<file path="src/rtl/mult_sched.sv">
// rtl/mult_sched.sv - round-robin scheduler sharing one sequential multiplier among R requesters
module mult_sched #(
    parameter int N    = 32,
    parameter int R    = 4,
    parameter int WDOG = 4*N+16,
    localparam int IW  = $clog2(R)
) (
    input  logic             clk,
    input  logic             reset,
    input  logic [R-1:0]     req_valid,
    output logic [R-1:0]     req_ready,
    input  logic [R*N-1:0]   req_a,
    input  logic [R*N-1:0]   req_b,
    output logic             resp_valid,
    input  logic             resp_ready,
    output logic [IW-1:0]    resp_id,
    output logic [2*N-1:0]   resp_o,
    output logic             resp_err,
    output logic             mult_start,
    output logic             mult_reset,
    output logic [N-1:0]     mult_a,
    output logic [N-1:0]     mult_b,
    input  logic [2*N-1:0]   mult_o,
    input  logic             mult_finish
);

    localparam int WW = $clog2(WDOG);
    localparam logic [WW-1:0] WDOG_LAST = WW'(WDOG - 1);
    localparam logic [IW:0]   R_W       = (IW+1)'(R);

    typedef enum logic [1:0] {IDLE, ISSUE, WAIT, RESP} state_t;

    state_t          state;
    logic [IW-1:0]   rr;
    logic [IW-1:0]   id_q;
    logic [N-1:0]    a_q;
    logic [N-1:0]    b_q;
    logic [1:0]      guard;
    logic [WW-1:0]   wdog;
    logic [2*N-1:0]  result;
    logic            err;
    logic            start_q;
    logic            resp_q;

    logic [R-1:0]    grant;
    logic [IW-1:0]   win_id;
    logic            found;
    logic [IW:0]     cand;
    logic [IW:0]     rr_next;
    logic            finish_ok;
    logic            wdog_fire;

    // Rotating priority search: first valid requester at or after rr, wrapping at R.
    always_comb begin
        found  = 1'b0;
        win_id = '0;
        cand   = '0;
        for (int k = 0; k < R; k++) begin
            cand = {1'b0, rr} + (IW+1)'(k);
            if (cand >= R_W)
                cand = cand - R_W;
            if (!found && req_valid[cand[IW-1:0]]) begin
                found  = 1'b1;
                win_id = cand[IW-1:0];
            end
        end
        grant = found ? (R'(1) << win_id) : '0;
    end

    always_comb begin
        rr_next = {1'b0, id_q} + (IW+1)'(1);
        if (rr_next >= R_W)
            rr_next = '0;
    end

    // The multiplier's finish level is stale just after start, so the guard masks it.
    assign finish_ok = (guard == 2'd0) && mult_finish;
    assign wdog_fire = (state == WAIT) && !finish_ok && (wdog == WDOG_LAST);

    assign req_ready  = (state == IDLE && !reset) ? grant : '0;
    assign mult_reset = reset | wdog_fire;
    assign mult_start = start_q;
    assign mult_a     = a_q;
    assign mult_b     = b_q;
    assign resp_valid = resp_q;
    assign resp_id    = id_q;
    assign resp_o     = result;
    assign resp_err   = err;

    always_ff @(posedge clk or posedge reset) begin
        if (reset) begin
            state   <= IDLE;
            rr      <= '0;
            id_q    <= '0;
            a_q     <= '0;
            b_q     <= '0;
            guard   <= '0;
            wdog    <= '0;
            result  <= '0;
            err     <= 1'b0;
            start_q <= 1'b0;
            resp_q  <= 1'b0;
        end else begin
            start_q <= 1'b0;
            case (state)
                IDLE: begin
                    if (found) begin
                        a_q     <= req_a[win_id*N +: N];
                        b_q     <= req_b[win_id*N +: N];
                        id_q    <= win_id;
                        start_q <= 1'b1;
                        state   <= ISSUE;
                    end
                end
                ISSUE: begin
                    guard <= 2'd2;
                    wdog  <= '0;
                    state <= WAIT;
                end
                WAIT: begin
                    if (guard != 2'd0)
                        guard <= guard - 2'd1;
                    if (finish_ok) begin
                        result <= mult_o;
                        err    <= 1'b0;
                        resp_q <= 1'b1;
                        state  <= RESP;
                    end else if (wdog == WDOG_LAST) begin
                        result <= '0;
                        err    <= 1'b1;
                        resp_q <= 1'b1;
                        state  <= RESP;
                    end else begin
                        wdog <= wdog + WW'(1);
                    end
                end
                RESP: begin
                    if (resp_ready) begin
                        resp_q <= 1'b0;
                        rr     <= rr_next[IW-1:0];
                        state  <= IDLE;
                    end
                end
                default: state <= IDLE;
            endcase
        end
    end

endmodule

</file>
<file path="config.mk">
export PLATFORM = asap7
export DESIGN_NAME = mult_sched
export DESIGN_NICKNAME = d
export VERILOG_FILES = /design/src/rtl/mult_sched.sv
export SDC_FILE = /design/constraint.sdc
export NUM_CORES = 1
export LEC_CHECK = 0
export ABC_AREA = 1
export BUFFER_PORTS_ARGS = -buffer_cell BUFx2_ASAP7_75t_R
export CAP_MARGIN = 25
export CORE_AREA = 2 2 22.9 16.8
export CORNER = WC
export CTS_CLUSTER_SIZE = 30
export DETAILED_ROUTE_END_ITERATION = 8
export DIE_AREA = 0 0 24.9 18.8
export HOLD_SLACK_MARGIN = 3.0
export PLACE_DENSITY = 0.82
export SYNTH_ARGS = -nofsm -noshare
export SYNTH_HDL_FRONTEND = slang
export SYNTH_SLANG_ARGS = --single-unit
</file>
<file path="constraint.sdc">
# times in ps, capacitances in fF
create_clock -name clk -period 1380 [get_ports clk]
set_clock_uncertainty 10 [all_clocks]
set_input_delay 207 -clock clk [delete_from_list [all_inputs] [get_ports clk]]
set_output_delay 207 -clock clk [all_outputs]
set_load 0.5 [all_outputs]
</file>
Yosys cells after proc, flatten, opt, wreduce, memory -nomap -nowiden:

Index checks and enable logic that the tools add are counted.

* bits in registers: 147
* input port bits: 328
* output and inout port bits: 138
* logic and storage cells: 111

* $add $sub $neg: 10
* magnitude comparators: 9
* equal/unequal tests: 10
* shifts and indexed selects: 3
* mux-type cells: 42
* bitwise gates (word level): 1
* reductions and logical operators: 25

Operator list (number)
* $shiftx A128 B8 Y32: 2
* $mux W64: 2
* $mux W2: 14
* $mux W8: 2
* $pmux W8 S2: 1
* $mux W1: 14
* $ge A3 B3 Y1 const B: 4
* $lt A2 B3 Y1 const B: 4
* $sub A2 B1 Y2 const B: 5
* $reduce_and A3 Y1: 3
* $add A8 B1 Y8 const B: 1
* $bmux W1 S2: 4
* $eq A8 B8 Y1 const B: 1
* $mux W4: 2
* $ne A2 B2 Y1 const B: 4
* $pmux W2 S4: 1
* $reduce_and A2 Y1: 4
* $reduce_bool A2 Y1: 4
* $logic_and A1 B1 Y1: 7
* $add A2 B1 Y3 const B: 2
* $add A2 B2 Y3 const B: 2
* $logic_not A1 Y1: 5
* $eq A2 B2 Y1 const B: 2
* $logic_not A2 Y1: 2
* 8 further kinds: 8

Logic depth before layout (Yosys ltp):

Gate-level depths: netlist (run 1).

* depth in word-level cells: 17
* mapped depth: 14
* depth with buffers taken out: 11

Worst setup path after synthesis (run 1):

OpenSTA, ideal clock, no wires.

* kind: input to output
* from: in reset
* to: out req_ready[0]
* data arrival time: 1105.1 ps
* setup slack: 57.9 ps
* stages on the path: 2
* path buffers: 0
* cells stage by stage: INVx1 AND4x1

* longest elaborated chain between the ends: 3

Ends and longest elaborated chain
* from (decl): line 9 `input logic reset,`
* $logic_not A1 Y1 (no line)
* $logic_and A1 B1 Y1: line 80 `assign req_ready = (state == IDLE && !reset) ? grant : '0;`
* $mux W4: line 80
* to (decl): line 11 `output logic [R-1:0] req_ready,`

No other way between the ends.

Worst setup path in the final report (run 1):

* from: reg rr[0]
* to: out req_ready[3]

* longest elaborated chain between the ends: 17
* elaborated cells on any way between the ends: 40

Ends and longest elaborated chain
* from (decl): line 34 `logic [IW-1:0] rr;`
* from (signal assigned): line 140 `rr <= rr_next[IW-1:0];`
* parallel branches: the longest is 15 deep, another holds $add A2 B1 Y3
* $mux W4 *: line 67 `grant = found ? (R'(1) << win_id) : '0;`
* $mux W4 *: line 80

Mark *: on every way between the ends. The select of a mux whose other input is x is not followed.

==> metrics.txt, run 1 <==
# TYPE chip_impl_metric gauge
chip_impl_metric{name="syn-cell-area",unit="µm²"} 153.1
chip_impl_info{name="grt_setup_unrepaired",value="false"} 1
chip_impl_metric{name="detail_route.drc_violations",unit=""} 0
chip_impl_metric{name="nets",unit=""} 2103
chip_impl_metric{name="nFillCells",unit=""} 1540
chip_impl_metric{name="max_slew.worst_pin.slew",unit="ps"} 309.2
chip_impl_metric{name="detailroute.wirelength.m4",unit="µm"} 842
chip_impl_metric{name="grt_max_degree",unit=""} 62
chip_impl_metric{name="syn_area_per_cell",unit="µm²"} 0.1272
chip_impl_metric{name="initialDrtViolationCount",unit=""} 287
chip_impl_metric{name="cts_resized",unit=""} 0
chip_impl_metric{name="num_vias",unit=""} 12710
chip_impl_metric{name="htree_levels",unit=""} 4
chip_impl_metric{name="synth-simple-area-share",unit=""} 0.2265
chip_impl_metric{name="finish.cell_count_without_fillers",unit=""} 1896
chip_impl_metric{name="synth-xor-area-share",unit=""} 0.003143
chip_impl_metric{name="finalHoldViolations",unit=""} 0
chip_impl_metric{name="wirelength_m2",unit="mm"} 1.412
chip_impl_metric{name="grt_overflow",unit=""} 0
chip_impl_metric{name="numCtsBuffers",unit=""} 17
chip_impl_metric{name="antenna_cells",unit=""} 0
chip_impl_info{name="cts_root_buffer",value="BUFx4_ASAP7_75t_R"} 1
chip_impl_metric{name="initial_core_util",unit=""} 0.5038
chip_impl_metric{name="final_layout_size_suffix_gt1_frac",unit=""} 0.3003
chip_impl_metric{name="via_count_of_the_first_global_routing_pass",unit=""} 11710
chip_impl_metric{name="critPathMaxFanout",unit=""} 58
chip_impl_metric{name="globalRoutem4Util",unit=""} 0.07701
chip_impl_metric{name="syn2layout_area_growth",unit="%"} 29.37
chip_impl_metric{name="cts-root-to-sink-buffers",unit=""} 2
chip_impl_info{name="cp-start-kind",value="flip-flop"} 1
chip_impl_metric{name="grt.m3_usage",unit=""} 0.1912
chip_impl_metric{name="hpwlAfterDp",unit="mm"} 3.729
chip_impl_metric{name="synth_top_area_frac",unit=""} 0.3640
chip_impl_info{name="synth.top_cells.by_area",value="DFFASRHQNx1_ASAP7_75t_R 36%, OAI21x1_ASAP7_75t_R 11%, NAND2x1_ASAP7_75t_R 10%"} 1
chip_impl_metric{name="post_drt_via_cell_ratio",unit=""} 6.704
chip_impl_info{name="synth_comb_area_leader",value="compound AO/OA/AOI/OAI gates"} 1
chip_impl_metric{name="worst_slew_margin_rel",unit=""} 0.03363
chip_impl_info{name="globalRoute.busiestLayer",value="M2"} 1
chip_impl_metric{name="detail_route.wl_per_cell",unit="µm"} 2.435
chip_impl_metric{name="numPortBuffers",unit=""} 465
chip_impl_metric{name="grt_pass1_wl",unit="mm"} 6.736
chip_impl_info{name="layout_common_cells",value="471 x BUFx2_ASAP7_75t_R, 289 x INVx1_ASAP7_75t_R, 183 x NAND2x1_ASAP7_75t_R"} 1
chip_impl_metric{name="post-cts-setup-buffer-count",unit=""} 0
chip_impl_metric{name="synth_seq_cells",unit=""} 147
chip_impl_metric{name="synth-warning-count",unit=""} 1
chip_impl_metric{name="max_cap_viol_count",unit=""} 0
chip_impl_info{name="outcome",value="completed"} 1
chip_impl_metric{name="die_h",unit="µm"} 18.80
chip_impl_metric{name="yosys.area_share.adder",unit=""} 0
chip_impl_metric{name="distinct_cells_synth",unit=""} 27
chip_impl_metric{name="synth_async_sr_flop_share",unit=""} 1.000
chip_impl_metric{name="ys_seq_area_frac",unit=""} 0.3640
chip_impl_metric{name="die-width",unit="µm"} 24.90
chip_impl_info{name="cts_tree",value="built"} 1
chip_impl_metric{name="period_minus_slack",unit="ps"} 1124
chip_impl_metric{name="firstDrtPassIters",unit=""} 4
chip_impl_metric{name="finalWeightedCongestion",unit=""} 0.5851
chip_impl_metric{name="worstPathArrival",unit="ps"} 907
chip_impl_metric{name="global_route.usage.m2",unit=""} 0.2403
chip_impl_info{name="critPathKind",value="flip-flop to output port"} 1
chip_impl_info{name="min_path_type",value="flip-flop to flip-flop"} 1
chip_impl_info{name="mostFrequentLayoutCell",value="BUFx2_ASAP7_75t_R"} 1
chip_impl_metric{name="floorplan.die_area",unit="µm²"} 468.1
chip_impl_metric{name="std_cell_rows",unit=""} 54
chip_impl_metric{name="core_area",unit="µm²"} 303.9
chip_impl_metric{name="routed-wl-m3",unit="mm"} 1.831
chip_impl_metric{name="crit_required",unit="ps"} 1163
chip_impl_metric{name="finalCritPeriodShare",unit=""} 0.8148
chip_impl_info{name="cp-end-kind",value="output port"} 1
chip_impl_metric{name="postRouteWirelength",unit="mm"} 4.617
chip_impl_info{name="dominantRegCellSynth",value="DFFASRHQNx1_ASAP7_75t_R"} 1
chip_impl_metric{name="grt_use_total",unit=""} 0.1149
chip_impl_metric{name="worst_skew_late_latency",unit="ps"} 126
chip_impl_metric{name="cts_hold_buf",unit=""} 0
chip_impl_metric{name="synth-compound-area-share",unit=""} 0.2789
chip_impl_metric{name="syn-instance-count",unit=""} 1204
chip_impl_metric{name="fin_area",unit="µm²"} 198.1
chip_impl_metric{name="timing.setup.tns",unit="ps"} 0
chip_impl_info{name="synth.largest_area_cell",value="DFFASRHQNx1_ASAP7_75t_R"} 1
chip_impl_metric{name="ant_nets",unit=""} 0
chip_impl_metric{name="max_freq",unit="MHz"} 889.4
chip_impl_metric{name="io-pin-count",unit=""} 466
chip_impl_metric{name="dp.cells",unit=""} 1862
chip_impl_metric{name="finalMaxSlewViolations",unit=""} 0
chip_impl_metric{name="cts_sinks",unit=""} 147
chip_impl_metric{name="placedInstanceArea",unit="µm²"} 191.7
chip_impl_metric{name="clk_pin_slew_worst_paths",unit="ps"} 26
chip_impl_metric{name="setup_violations",unit=""} 0
==> registers in the layout, summed over array words and instances, names as in the netlist <==
signal	count
resp_o	64
mult_a	32
state	2
guard	2
wdog	8
resp_valid	1
resp_id	2
mult_b	32
mult_start	1
resp_err	1
rr	2
==> through the flow <==
| stage | util | setup WS (ps) | hold slack (ps) |
|---|---|---|---|
| floorplan | - | 57.91 | 69.61 |
| global placement | 0.6307 | 377.0 | 72.23 |
| detailed placement | 0.6307 | 367.3 | 72.77 |
| CTS | 0.6508 | 235.2 | 72.85 |
| global route | 0.6517 | 208.0 | 74.14 |
| finish | 0.6517 | 255.6 | 72.14 |
==> routing by layer <==
metal  share of wire  vias up
M6                 0        2
M5              0.12        4
M3              0.40     1113
M7                 0        -
M1                 -     4757
M4              0.18      368
M2              0.31     6466
==> critical path, stage by stage, from the launching register on <==
cell,delay (ps)
DFFASRHQNx1_ASAP7_75t_R,192
NAND2x1_ASAP7_75t_R,74
INVx1_ASAP7_75t_R,39
OAI21x1_ASAP7_75t_R,46
NAND2x2_ASAP7_75t_R,36
OAI21x1_ASAP7_75t_R,23
BUFx2_ASAP7_75t_R,95
OAI21x1_ASAP7_75t_R,52
BUFx5_ASAP7_75t_R,86
INVx1_ASAP7_75t_R,55
AND3x1_ASAP7_75t_R,46
BUFx2_ASAP7_75t_R,29
==> Yosys cell counts (4+ instances only) <==
library cell             instances
OR3x1_ASAP7_75t_R                4
BUFx4f_ASAP7_75t_R               7
BUFx6f_ASAP7_75t_R               5
BUFx3_ASAP7_75t_R               22
OAI22x1_ASAP7_75t_R             66
AO21x1_ASAP7_75t_R              11
BUFx2_ASAP7_75t_R               43
OA21x2_ASAP7_75t_R               6
DFFASRHQNx1_ASAP7_75t_R        147
OAI21x1_ASAP7_75t_R            138
NAND3x1_ASAP7_75t_R             39
AND2x2_ASAP7_75t_R               4
INVx1_ASAP7_75t_R              293
NOR2x1_ASAP7_75t_R             117
AOI211x1_ASAP7_75t_R            64
AOI21x1_ASAP7_75t_R             35
AND3x1_ASAP7_75t_R               8
NAND2x1_ASAP7_75t_R            183
==> kinds of logic (layout without fill, tap and decap cells) <==
family | after synthesis | in the layout
xor+xnor | 3 | 3
other cells | 1 | 147
flops | 147 | 147
buf+inv | 371 | 809
simple gates | 361 | 361
compound gates | 321 | 321
==> final cells by class <==
cell class	instances	area (µm²)	area share
Clock inverter	13	2.479	0.01251
Multi-Input combinational cell	685	77.89	0.3932
Tie cell	147	6.430	0.03246
Inverter	294	13.03	0.06581
Timing Repair Buffer	483	35.75	0.1805
Clock buffer	19	3.616	0.01826
Tap cell	108	3.149	0.01590
Sequential cell	147	55.72	0.2813
==> worst paths after layout <==
kind	startpoint	slack, ps	cells after the start	endpoint
setup / recovery	rr[0]	256	11	req_ready[3]
hold / removal	resp_err	72	1	resp_err
setup reg to reg	rr[0]	402	13	mult_b[22]
hold reg to reg	resp_err	72	1	resp_err
max in group asynchronous	reset	1022	3	mult_a[6]
min in group asynchronous	reset	114	2	mult_b[14]
Power of run 1 is left out: the tool's default activity adds up to more than one toggle a clock period on the data nets, which glitch-free logic cannot reach.
==> run 2, diff against run 1 <==
- clock period: 1380 -> 1101 ps (I/O delays scaled with it)
==> run 2 against run 1 <==
Against the previous run:
- non-clock buffer count is the same
- sequential share of layout area is essentially flat
- die area is the same
- first-iteration DRC count shrank 55%
- critical path type unchanged
- critical endpoint is now req_ready[0]
==> metrics.txt, run 2 (synthesis gave the netlist of run 1 again) <==
# TYPE chip_impl_metric gauge
chip_impl_info{name="outcome",value="completed"} 1
chip_impl_metric{name="register_area",unit="µm²"} 55.72
chip_impl_metric{name="firstDrtPassIters",unit=""} 4
chip_impl_metric{name="die-width",unit="µm"} 24.90
chip_impl_metric{name="finalHoldViolations",unit=""} 0
chip_impl_metric{name="via_count_of_the_first_global_routing_pass",unit=""} 11760
chip_impl_info{name="cp_cell_sequence",value="NAND2x1 > INVx1 > OAI21x1 > NAND2x2 > INVx1 > NAND2x1 > NOR2x1 > AOI21x1 > BUFx5 > AND4x1 > BUFx2"} 1
chip_impl_metric{name="final_layout_size_suffix_gt1_frac",unit=""} 0.3003
chip_impl_metric{name="crit_required",unit="ps"} 926
chip_impl_metric{name="numCtsBuffers",unit=""} 17
chip_impl_metric{name="die_h",unit="µm"} 18.80
chip_impl_metric{name="crit_path_max_incr_delay",unit="ps"} 204
chip_impl_metric{name="reg2reg_setup_slack",unit="ps"} 201
chip_impl_metric{name="crit_buf_inv",unit=""} 4
chip_impl_metric{name="nets",unit=""} 2103
chip_impl_metric{name="worst_skew_late_latency",unit="ps"} 126
chip_impl_metric{name="floorplan.die_area",unit="µm²"} 468.1
chip_impl_metric{name="cts-root-to-sink-buffers",unit=""} 2
chip_impl_metric{name="max_cap_viol_count",unit=""} 0
chip_impl_info{name="cts_tree",value="built"} 1
chip_impl_info{name="grt_setup_unrepaired",value="false"} 1
chip_impl_metric{name="io-pin-count",unit=""} 466
chip_impl_metric{name="max_freq",unit="MHz"} 995.5
chip_impl_metric{name="cts_sinks",unit=""} 147
chip_impl_metric{name="timing.hold.ws",unit="ps"} 51.39
chip_impl_metric{name="ant_nets",unit=""} 0
chip_impl_metric{name="grt_max_degree",unit=""} 86
chip_impl_info{name="cp-end-kind",value="output port"} 1
chip_impl_metric{name="core_area",unit="µm²"} 303.9
chip_impl_metric{name="period_minus_slack",unit="ps"} 1005
chip_impl_metric{name="max_slew.worst_pin.slew",unit="ps"} 289.6
chip_impl_metric{name="post-cts-setup-buffer-count",unit=""} 0
chip_impl_metric{name="num_vias",unit=""} 12660
chip_impl_metric{name="post_drt_via_cell_ratio",unit=""} 6.678
chip_impl_metric{name="finalMaxSlewViolations",unit=""} 0
chip_impl_metric{name="postRouteWirelength",unit="mm"} 4.620
chip_impl_metric{name="detail_route.wl_per_cell",unit="µm"} 2.437
chip_impl_metric{name="numPortBuffers",unit=""} 465
chip_impl_info{name="critical_path.top_delay_family",value="simple AND/OR/NAND/NOR gates"} 1
chip_impl_metric{name="worst_slew_margin_rel",unit=""} 0.09511
chip_impl_metric{name="finalCritPeriodShare",unit=""} 0.9124
chip_impl_info{name="cts_root_buffer",value="BUFx4_ASAP7_75t_R"} 1
chip_impl_metric{name="grt_use_total",unit=""} 0.1165
chip_impl_metric{name="syn2layout_area_growth",unit="%"} 29.53
chip_impl_metric{name="routed-wl-m3",unit="mm"} 1.867
chip_impl_metric{name="detail_route.drc_violations",unit=""} 0
chip_impl_metric{name="clk_pin_slew_worst_paths",unit="ps"} 28
chip_impl_metric{name="largest_register_ffs",unit=""} 64
chip_impl_metric{name="antenna_cells",unit=""} 0
chip_impl_metric{name="detailroute.wirelength.m4",unit="µm"} 852
chip_impl_metric{name="timing.setup.tns",unit="ps"} 0
chip_impl_metric{name="finalWeightedCongestion",unit=""} 0.5724
chip_impl_info{name="min_path_type",value="input port to flip-flop"} 1
chip_impl_metric{name="grt_pass1_wl",unit="mm"} 6.804
chip_impl_metric{name="initial_core_util",unit=""} 0.5038
chip_impl_info{name="critPathSlowestCell",value="DFFASRHQNx1_ASAP7_75t_R"} 1
chip_impl_metric{name="std_cell_rows",unit=""} 54
chip_impl_metric{name="path_depth",unit=""} 11
chip_impl_info{name="layout_common_cells",value="472 x BUFx2_ASAP7_75t_R, 289 x INVx1_ASAP7_75t_R, 183 x NAND2x1_ASAP7_75t_R"} 1
chip_impl_metric{name="cts_resized",unit=""} 0
chip_impl_metric{name="nFillCells",unit=""} 1566
chip_impl_metric{name="hold-path-cell-count",unit=""} 3
chip_impl_metric{name="htree_levels",unit=""} 4
chip_impl_metric{name="setup_violations",unit=""} 0
chip_impl_info{name="mostFrequentLayoutCell",value="BUFx2_ASAP7_75t_R"} 1
chip_impl_metric{name="worstPathArrival",unit="ps"} 829
chip_impl_info{name="critPathKind",value="flip-flop to output port"} 1
chip_impl_metric{name="grt_overflow",unit=""} 0
chip_impl_metric{name="wirelength_m2",unit="mm"} 1.376
chip_impl_metric{name="timing.reg2reg.worst_path_depth",unit=""} 12
chip_impl_info{name="cp-start-kind",value="flip-flop"} 1
chip_impl_metric{name="multi_input_area",unit="µm²"} 77.89
chip_impl_metric{name="critPathMaxFanout",unit=""} 44
chip_impl_metric{name="cts_hold_buf",unit=""} 0
chip_impl_metric{name="initialDrtViolationCount",unit=""} 130
chip_impl_metric{name="hpwlAfterDp",unit="mm"} 3.734
[run 2: cell types whose count changed in the layout (fill, tap and decap cells not counted)]
cell,previous run,this run
BUFx2_ASAP7_75t_R,471,472
CKINVDCx5p33_ASAP7_75t_R,2,1
BUFx3_ASAP7_75t_R,3,1
INVx6_ASAP7_75t_R,0,5
INVx4_ASAP7_75t_R,6,2
BUFx6f_ASAP7_75t_R,2,1
INVx5_ASAP7_75t_R,3,1
BUFx5_ASAP7_75t_R,8,9
CKINVDCx8_ASAP7_75t_R,0,1
INVx8_ASAP7_75t_R,1,2
BUFx10_ASAP7_75t_R,16,17
[run 2: final timing paths]
path,start,endpoint
max,rr[0],req_ready[0]
min,mult_o[62],resp_o[62]
max reg2reg,rr[0],mult_a[10]
min reg2reg,resp_o[5],resp_o[5]
max in group asynchronous,reset,resp_o[22]
min in group asynchronous,reset,mult_b[3]
[run 2: per-layer routing]
layer | track usage | vias up
M1 | - | 4757
M2 | 0.2360 | 6438
M3 | 0.1992 | 1119
M4 | 0.08145 | 346
M5 | 0.06673 | 2
M6 | 0 | 0
M7 | 0 | -
[run 2: final cells by class]
| cell class | instances | share of cell area |
|---|---|---|
| clock buffer | 19 | 0.01889 |
| tap | 108 | 0.01588 |
| clock inverter | 13 | 0.01323 |
| inverter | 294 | 0.06587 |
| timing repair buffer | 483 | 0.1800 |
| sequential | 147 | 0.2810 |
| tie | 147 | 0.03242 |
| multi-input combinational | 685 | 0.3927 |
[run 2: worst reg2reg max path, stage by stage, from the launching register on]
cell and delay, ps:
DFFASRHQNx1_ASAP7_75t_R 204, NAND2x1_ASAP7_75t_R 53, INVx1_ASAP7_75t_R 39, OAI21x1_ASAP7_75t_R 34, NAND2x2_ASAP7_75t_R 45, INVx1_ASAP7_75t_R 23, NAND2x1_ASAP7_75t_R 33, NOR2x1_ASAP7_75t_R 26
AOI21x1_ASAP7_75t_R 33, BUFx5_ASAP7_75t_R 101, BUFx5_ASAP7_75t_R 123, AOI211x1_ASAP7_75t_R 106, OAI21x1_ASAP7_75t_R 32
[run 2: metrics by stage]
| stage | instances | setup slack [ps] | util | area (µm²) |
|---|---|---|---|---|
| detailed placement | 1864 | 231.1 | 0.6316 | 191.9 |
| global route | 1896 | 54.81 | 0.6526 | 198.3 |
| global placement | 1864 | 251.1 | 0.6316 | 191.9 |
| CTS | 1896 | 88.76 | 0.6526 | 198.3 |
| floorplan | 1350 | 284.9 | - | 159.5 |
| finish | 1896 | 96.46 | 0.6526 | 198.3 |
Power of run 2 is left out for the same reason.
==> run 3, diff against run 2 <==
- ABC_AREA: 1 -> not set
- CORE_AREA: 2 2 22.9 16.8 -> 2 2 21.9 16.2
- DIE_AREA: 0 0 24.9 18.8 -> 0 0 23.9 18.2
==> run 3 against run 2 <==
Against the previous run:
- utilization down 3.4 points
- design area decreased by 13%
- synthesized area shrank 11%
- die area is 7.1% lower
- critical endpoint is now req_ready[3]
- first-iteration DRC count rose to 2.9 times the previous value
- worst setup slack improved by 230 ps
- non-clock buffer count down 4
- flip-flop and latch count unchanged
- maximum frequency is 30% higher
- sequential share of layout area rose by 4.3 points
- global-route usage up 0.45 points
- routed wire length down 1.2%
==> metrics.txt, run 3 <==
# TYPE chip_impl_metric gauge
chip_impl_info{name="outcome",value="completed"} 1
chip_impl_metric{name="critPathMaxFanout",unit=""} 46
chip_impl_metric{name="max_slew.worst_pin.slew",unit="ps"} 274.8
chip_impl_metric{name="finalMaxSlewViolations",unit=""} 0
chip_impl_info{name="hold_path_end",value="resp_o[46]"} 1
chip_impl_metric{name="grt_use_total",unit=""} 0.1210
chip_impl_metric{name="yosys.area_share.adder",unit=""} 0
chip_impl_metric{name="ant_nets",unit=""} 0
chip_impl_metric{name="num_vias",unit=""} 12100
chip_impl_metric{name="cts-root-to-sink-buffers",unit=""} 2
chip_impl_info{name="post-synth-top-count-cell",value="INVx1_ASAP7_75t_R"} 1
chip_impl_info{name="layout_common_cells",value="475 x BUFx2_ASAP7_75t_R, 151 x INVx1_ASAP7_75t_R, 147 x DFFASRHQNx1_ASAP7_75t_R, 147 x TIEHIx1_ASAP7_75t_R, 129 x OA211x2_ASAP7_75t_R"} 1
chip_impl_metric{name="hold-path-cell-count",unit=""} 2
chip_impl_metric{name="firstDrtPassIters",unit=""} 4
chip_impl_metric{name="synth_top_area_frac",unit=""} 0.4071
chip_impl_metric{name="reg2reg_setup_slack",unit="ps"} 351
chip_impl_metric{name="die_h",unit="µm"} 18.20
chip_impl_metric{name="syn2layout_area_growth",unit="%"} 25.80
chip_impl_metric{name="synth-warning-count",unit=""} 1
chip_impl_info{name="synth_comb_area_leader",value="compound AO/OA/AOI/OAI gates"} 1
chip_impl_metric{name="synth_seq_cells",unit=""} 147
chip_impl_metric{name="worst_skew_late_latency",unit="ps"} 126
chip_impl_metric{name="clk_pin_slew_worst_paths",unit="ps"} 28
chip_impl_metric{name="grt_overflow",unit=""} 0
chip_impl_info{name="cp-start-kind",value="input port"} 1
chip_impl_metric{name="detail_route.wl_per_cell",unit="µm"} 2.866
chip_impl_metric{name="ys_seq_area_frac",unit=""} 0.4071
chip_impl_metric{name="io-pin-count",unit=""} 466
chip_impl_metric{name="cts_hold_buf",unit=""} 0
chip_impl_metric{name="distinct_cells_synth",unit=""} 30
chip_impl_info{name="cts_root_buffer",value="BUFx4_ASAP7_75t_R"} 1
chip_impl_info{name="synth.top_cells.by_area",value="DFFASRHQNx1_ASAP7_75t_R 41%, OA211x2_ASAP7_75t_R 11%, BUFx6f_ASAP7_75t_R 7.1%"} 1
chip_impl_metric{name="initialDrtViolationCount",unit=""} 372
chip_impl_metric{name="pre_cts_slack",unit="ps"} 331.7
chip_impl_info{name="grt_setup_unrepaired",value="false"} 1
chip_impl_metric{name="syn-cell-area",unit="µm²"} 136.9
chip_impl_metric{name="worstPathArrival",unit="ps"} 597
chip_impl_metric{name="grt_pass1_wl",unit="mm"} 6.477
chip_impl_info{name="dominantRegCellSynth",value="DFFASRHQNx1_ASAP7_75t_R"} 1
chip_impl_metric{name="post-cts-setup-buffer-count",unit=""} 0
chip_impl_metric{name="std_cell_rows",unit=""} 52
chip_impl_metric{name="vdd_ir_max",unit="V"} 0.001501
chip_impl_metric{name="nets",unit=""} 1804
chip_impl_info{name="hp-start",value="mult_o[46]"} 1
chip_impl_metric{name="finalCritPeriodShare",unit=""} 0.7016
chip_impl_info{name="mostFrequentLayoutCell",value="BUFx2_ASAP7_75t_R"} 1
chip_impl_info{name="critPathKind",value="input port to output port"} 1
chip_impl_metric{name="synth-simple-area-share",unit=""} 0.1142
chip_impl_metric{name="finalHoldViolations",unit=""} 0
chip_impl_metric{name="power",unit="mW"} 0.7268
chip_impl_metric{name="timing.hold.ws",unit="ps"} 58.94
chip_impl_metric{name="hpwlAfterDp",unit="mm"} 3.580
chip_impl_metric{name="pwr_density_cell",unit="nW/µm²"} 4221
chip_impl_metric{name="setup_violations",unit=""} 0
chip_impl_metric{name="die-width",unit="µm"} 23.90
chip_impl_metric{name="cts_sinks",unit=""} 147
chip_impl_metric{name="synth-xor-area-share",unit=""} 0.003515
chip_impl_metric{name="synth_async_sr_flop_share",unit=""} 1.000
chip_impl_metric{name="syn_area_per_cell",unit="µm²"} 0.1393
chip_impl_metric{name="final_core_utilization",unit=""} 0.6189
chip_impl_metric{name="timing.setup.tns",unit="ps"} 0
chip_impl_metric{name="post_drt_via_cell_ratio",unit=""} 7.597
chip_impl_metric{name="numCtsBuffers",unit=""} 17
chip_impl_metric{name="syn-instance-count",unit=""} 983
chip_impl_metric{name="layout_setup_ws",unit="ps"} 328.6
chip_impl_metric{name="synth-compound-area-share",unit=""} 0.3092
chip_impl_info{name="min_path_type",value="input port to flip-flop"} 1
chip_impl_metric{name="finalWeightedCongestion",unit=""} 0.6184
chip_impl_info{name="cts_tree",value="built"} 1
chip_impl_metric{name="largest_register_ffs",unit=""} 64
chip_impl_metric{name="floorplan.die_area",unit="µm²"} 435.0
chip_impl_metric{name="static-leakage-power",unit="nW"} 1565
chip_impl_metric{name="numPortBuffers",unit=""} 465
chip_impl_info{name="synth.largest_area_cell",value="DFFASRHQNx1_ASAP7_75t_R"} 1
chip_impl_metric{name="worst_slew_margin_rel",unit=""} 0.1413
chip_impl_metric{name="period_minus_slack",unit="ps"} 772.4
chip_impl_metric{name="final_layout_size_suffix_gt1_frac",unit=""} 0.4916
chip_impl_info{name="cp-end-kind",value="output port"} 1
chip_impl_metric{name="antenna_cells",unit=""} 0
chip_impl_metric{name="via_count_of_the_first_global_routing_pass",unit=""} 11000
chip_impl_metric{name="core_area",unit="µm²"} 278.2
chip_impl_info{name="worst_r2r_startpoint",value="state[1]"} 1
chip_impl_info{name="synthTopCellsByCount",value="152 x INVx1_ASAP7_75t_R, 147 x DFFASRHQNx1_ASAP7_75t_R, 129 x OA211x2_ASAP7_75t_R"} 1
chip_impl_metric{name="max_freq",unit="MHz"} 1295
chip_impl_metric{name="max_cap_viol_count",unit=""} 0
chip_impl_metric{name="timing.reg2reg.worst_path_depth",unit=""} 6
chip_impl_metric{name="postRouteWirelength",unit="mm"} 4.566
chip_impl_info{name="critical_path.reg2reg.endpoint",value="mult_a[13]"} 1
chip_impl_metric{name="initial_core_util",unit=""} 0.4920
chip_impl_metric{name="cts_resized",unit=""} 0
chip_impl_metric{name="htree_levels",unit=""} 4
chip_impl_metric{name="detail_route.drc_violations",unit=""} 0
chip_impl_metric{name="grt_max_degree",unit=""} 77
chip_impl_metric{name="crit_required",unit="ps"} 926
## run 3: area by class of cell
type,count,area [µm²]
multi-input combinational,532,58.48
fill,1484,106.0
tap,104,3.033
inverter,152,6.721
timing repair buffer,479,35.01
clock inverter,14,3.237
clock buffer,18,3.572
tie,147,6.430
sequential,147,55.72
## run 3: cell families after synthesis
family,Yosys count
and+or+nand+nor,175
xor gates and xnor gates,3
DFF,147
other,1
buffers and inverters,303
AOI/OAI and AO/OA,354
## run 3: worst max-delay path by stage
stage / from / depth (start not counted) / endpoint / slack, ps
5_1_grt: rr[1] / 5 / req_ready[3] / 305
3_5_place_dp: req_valid[1] / 5 / req_ready[3] / 332
4_1_cts: req_valid[1] / 5 / req_ready[3] / 330
3_3_place_gp: req_valid[1] / 5 / req_ready[1] / 335
6_report: req_valid[1] / 5 / req_ready[3] / 329
2_1_floorplan: reset / 2 / req_ready[0] / 274
## run 3: report_power, final
group / internal (mW) / switching [mW]
registers: 0.209 / 0.0349
logic: 0.189 / 0.172
clock network: 0.0607 / 0.0592
total: 0.459 / 0.266
## run 3: per-stage QoR
stage / instances / cell area [µm²]
2_1_floorplan: 1129 / 143.3
3_3_place_gp: 1561 / 165.4
3_5_place_dp: 1561 / 165.4
4_1_cts: 1593 / 172.2
5_1_grt: 1593 / 172.2
6_report: 1593 / 172.2
## run 3: critical path, cell delays in order
cell,delay [ps]
BUFx2_ASAP7_75t_R,34
OR2x2_ASAP7_75t_R,109
OA21x2_ASAP7_75t_R,169
AND3x1_ASAP7_75t_R,77
BUFx2_ASAP7_75t_R,30
## run 3: routing by layer
layer | wire, µm | vias up | track usage
M2 | 1301 | 6149 | 0.2416
M4 | 872 | 394 | 0.07500
M7 | 0 | - | 0
M5 | 658 | 0 | 0.09286
M6 | 0 | 0 | 0
M1 | - | 4212 | -
M3 | 1733 | 1347 | 0.1992
(Power assumes the default switching activity.)
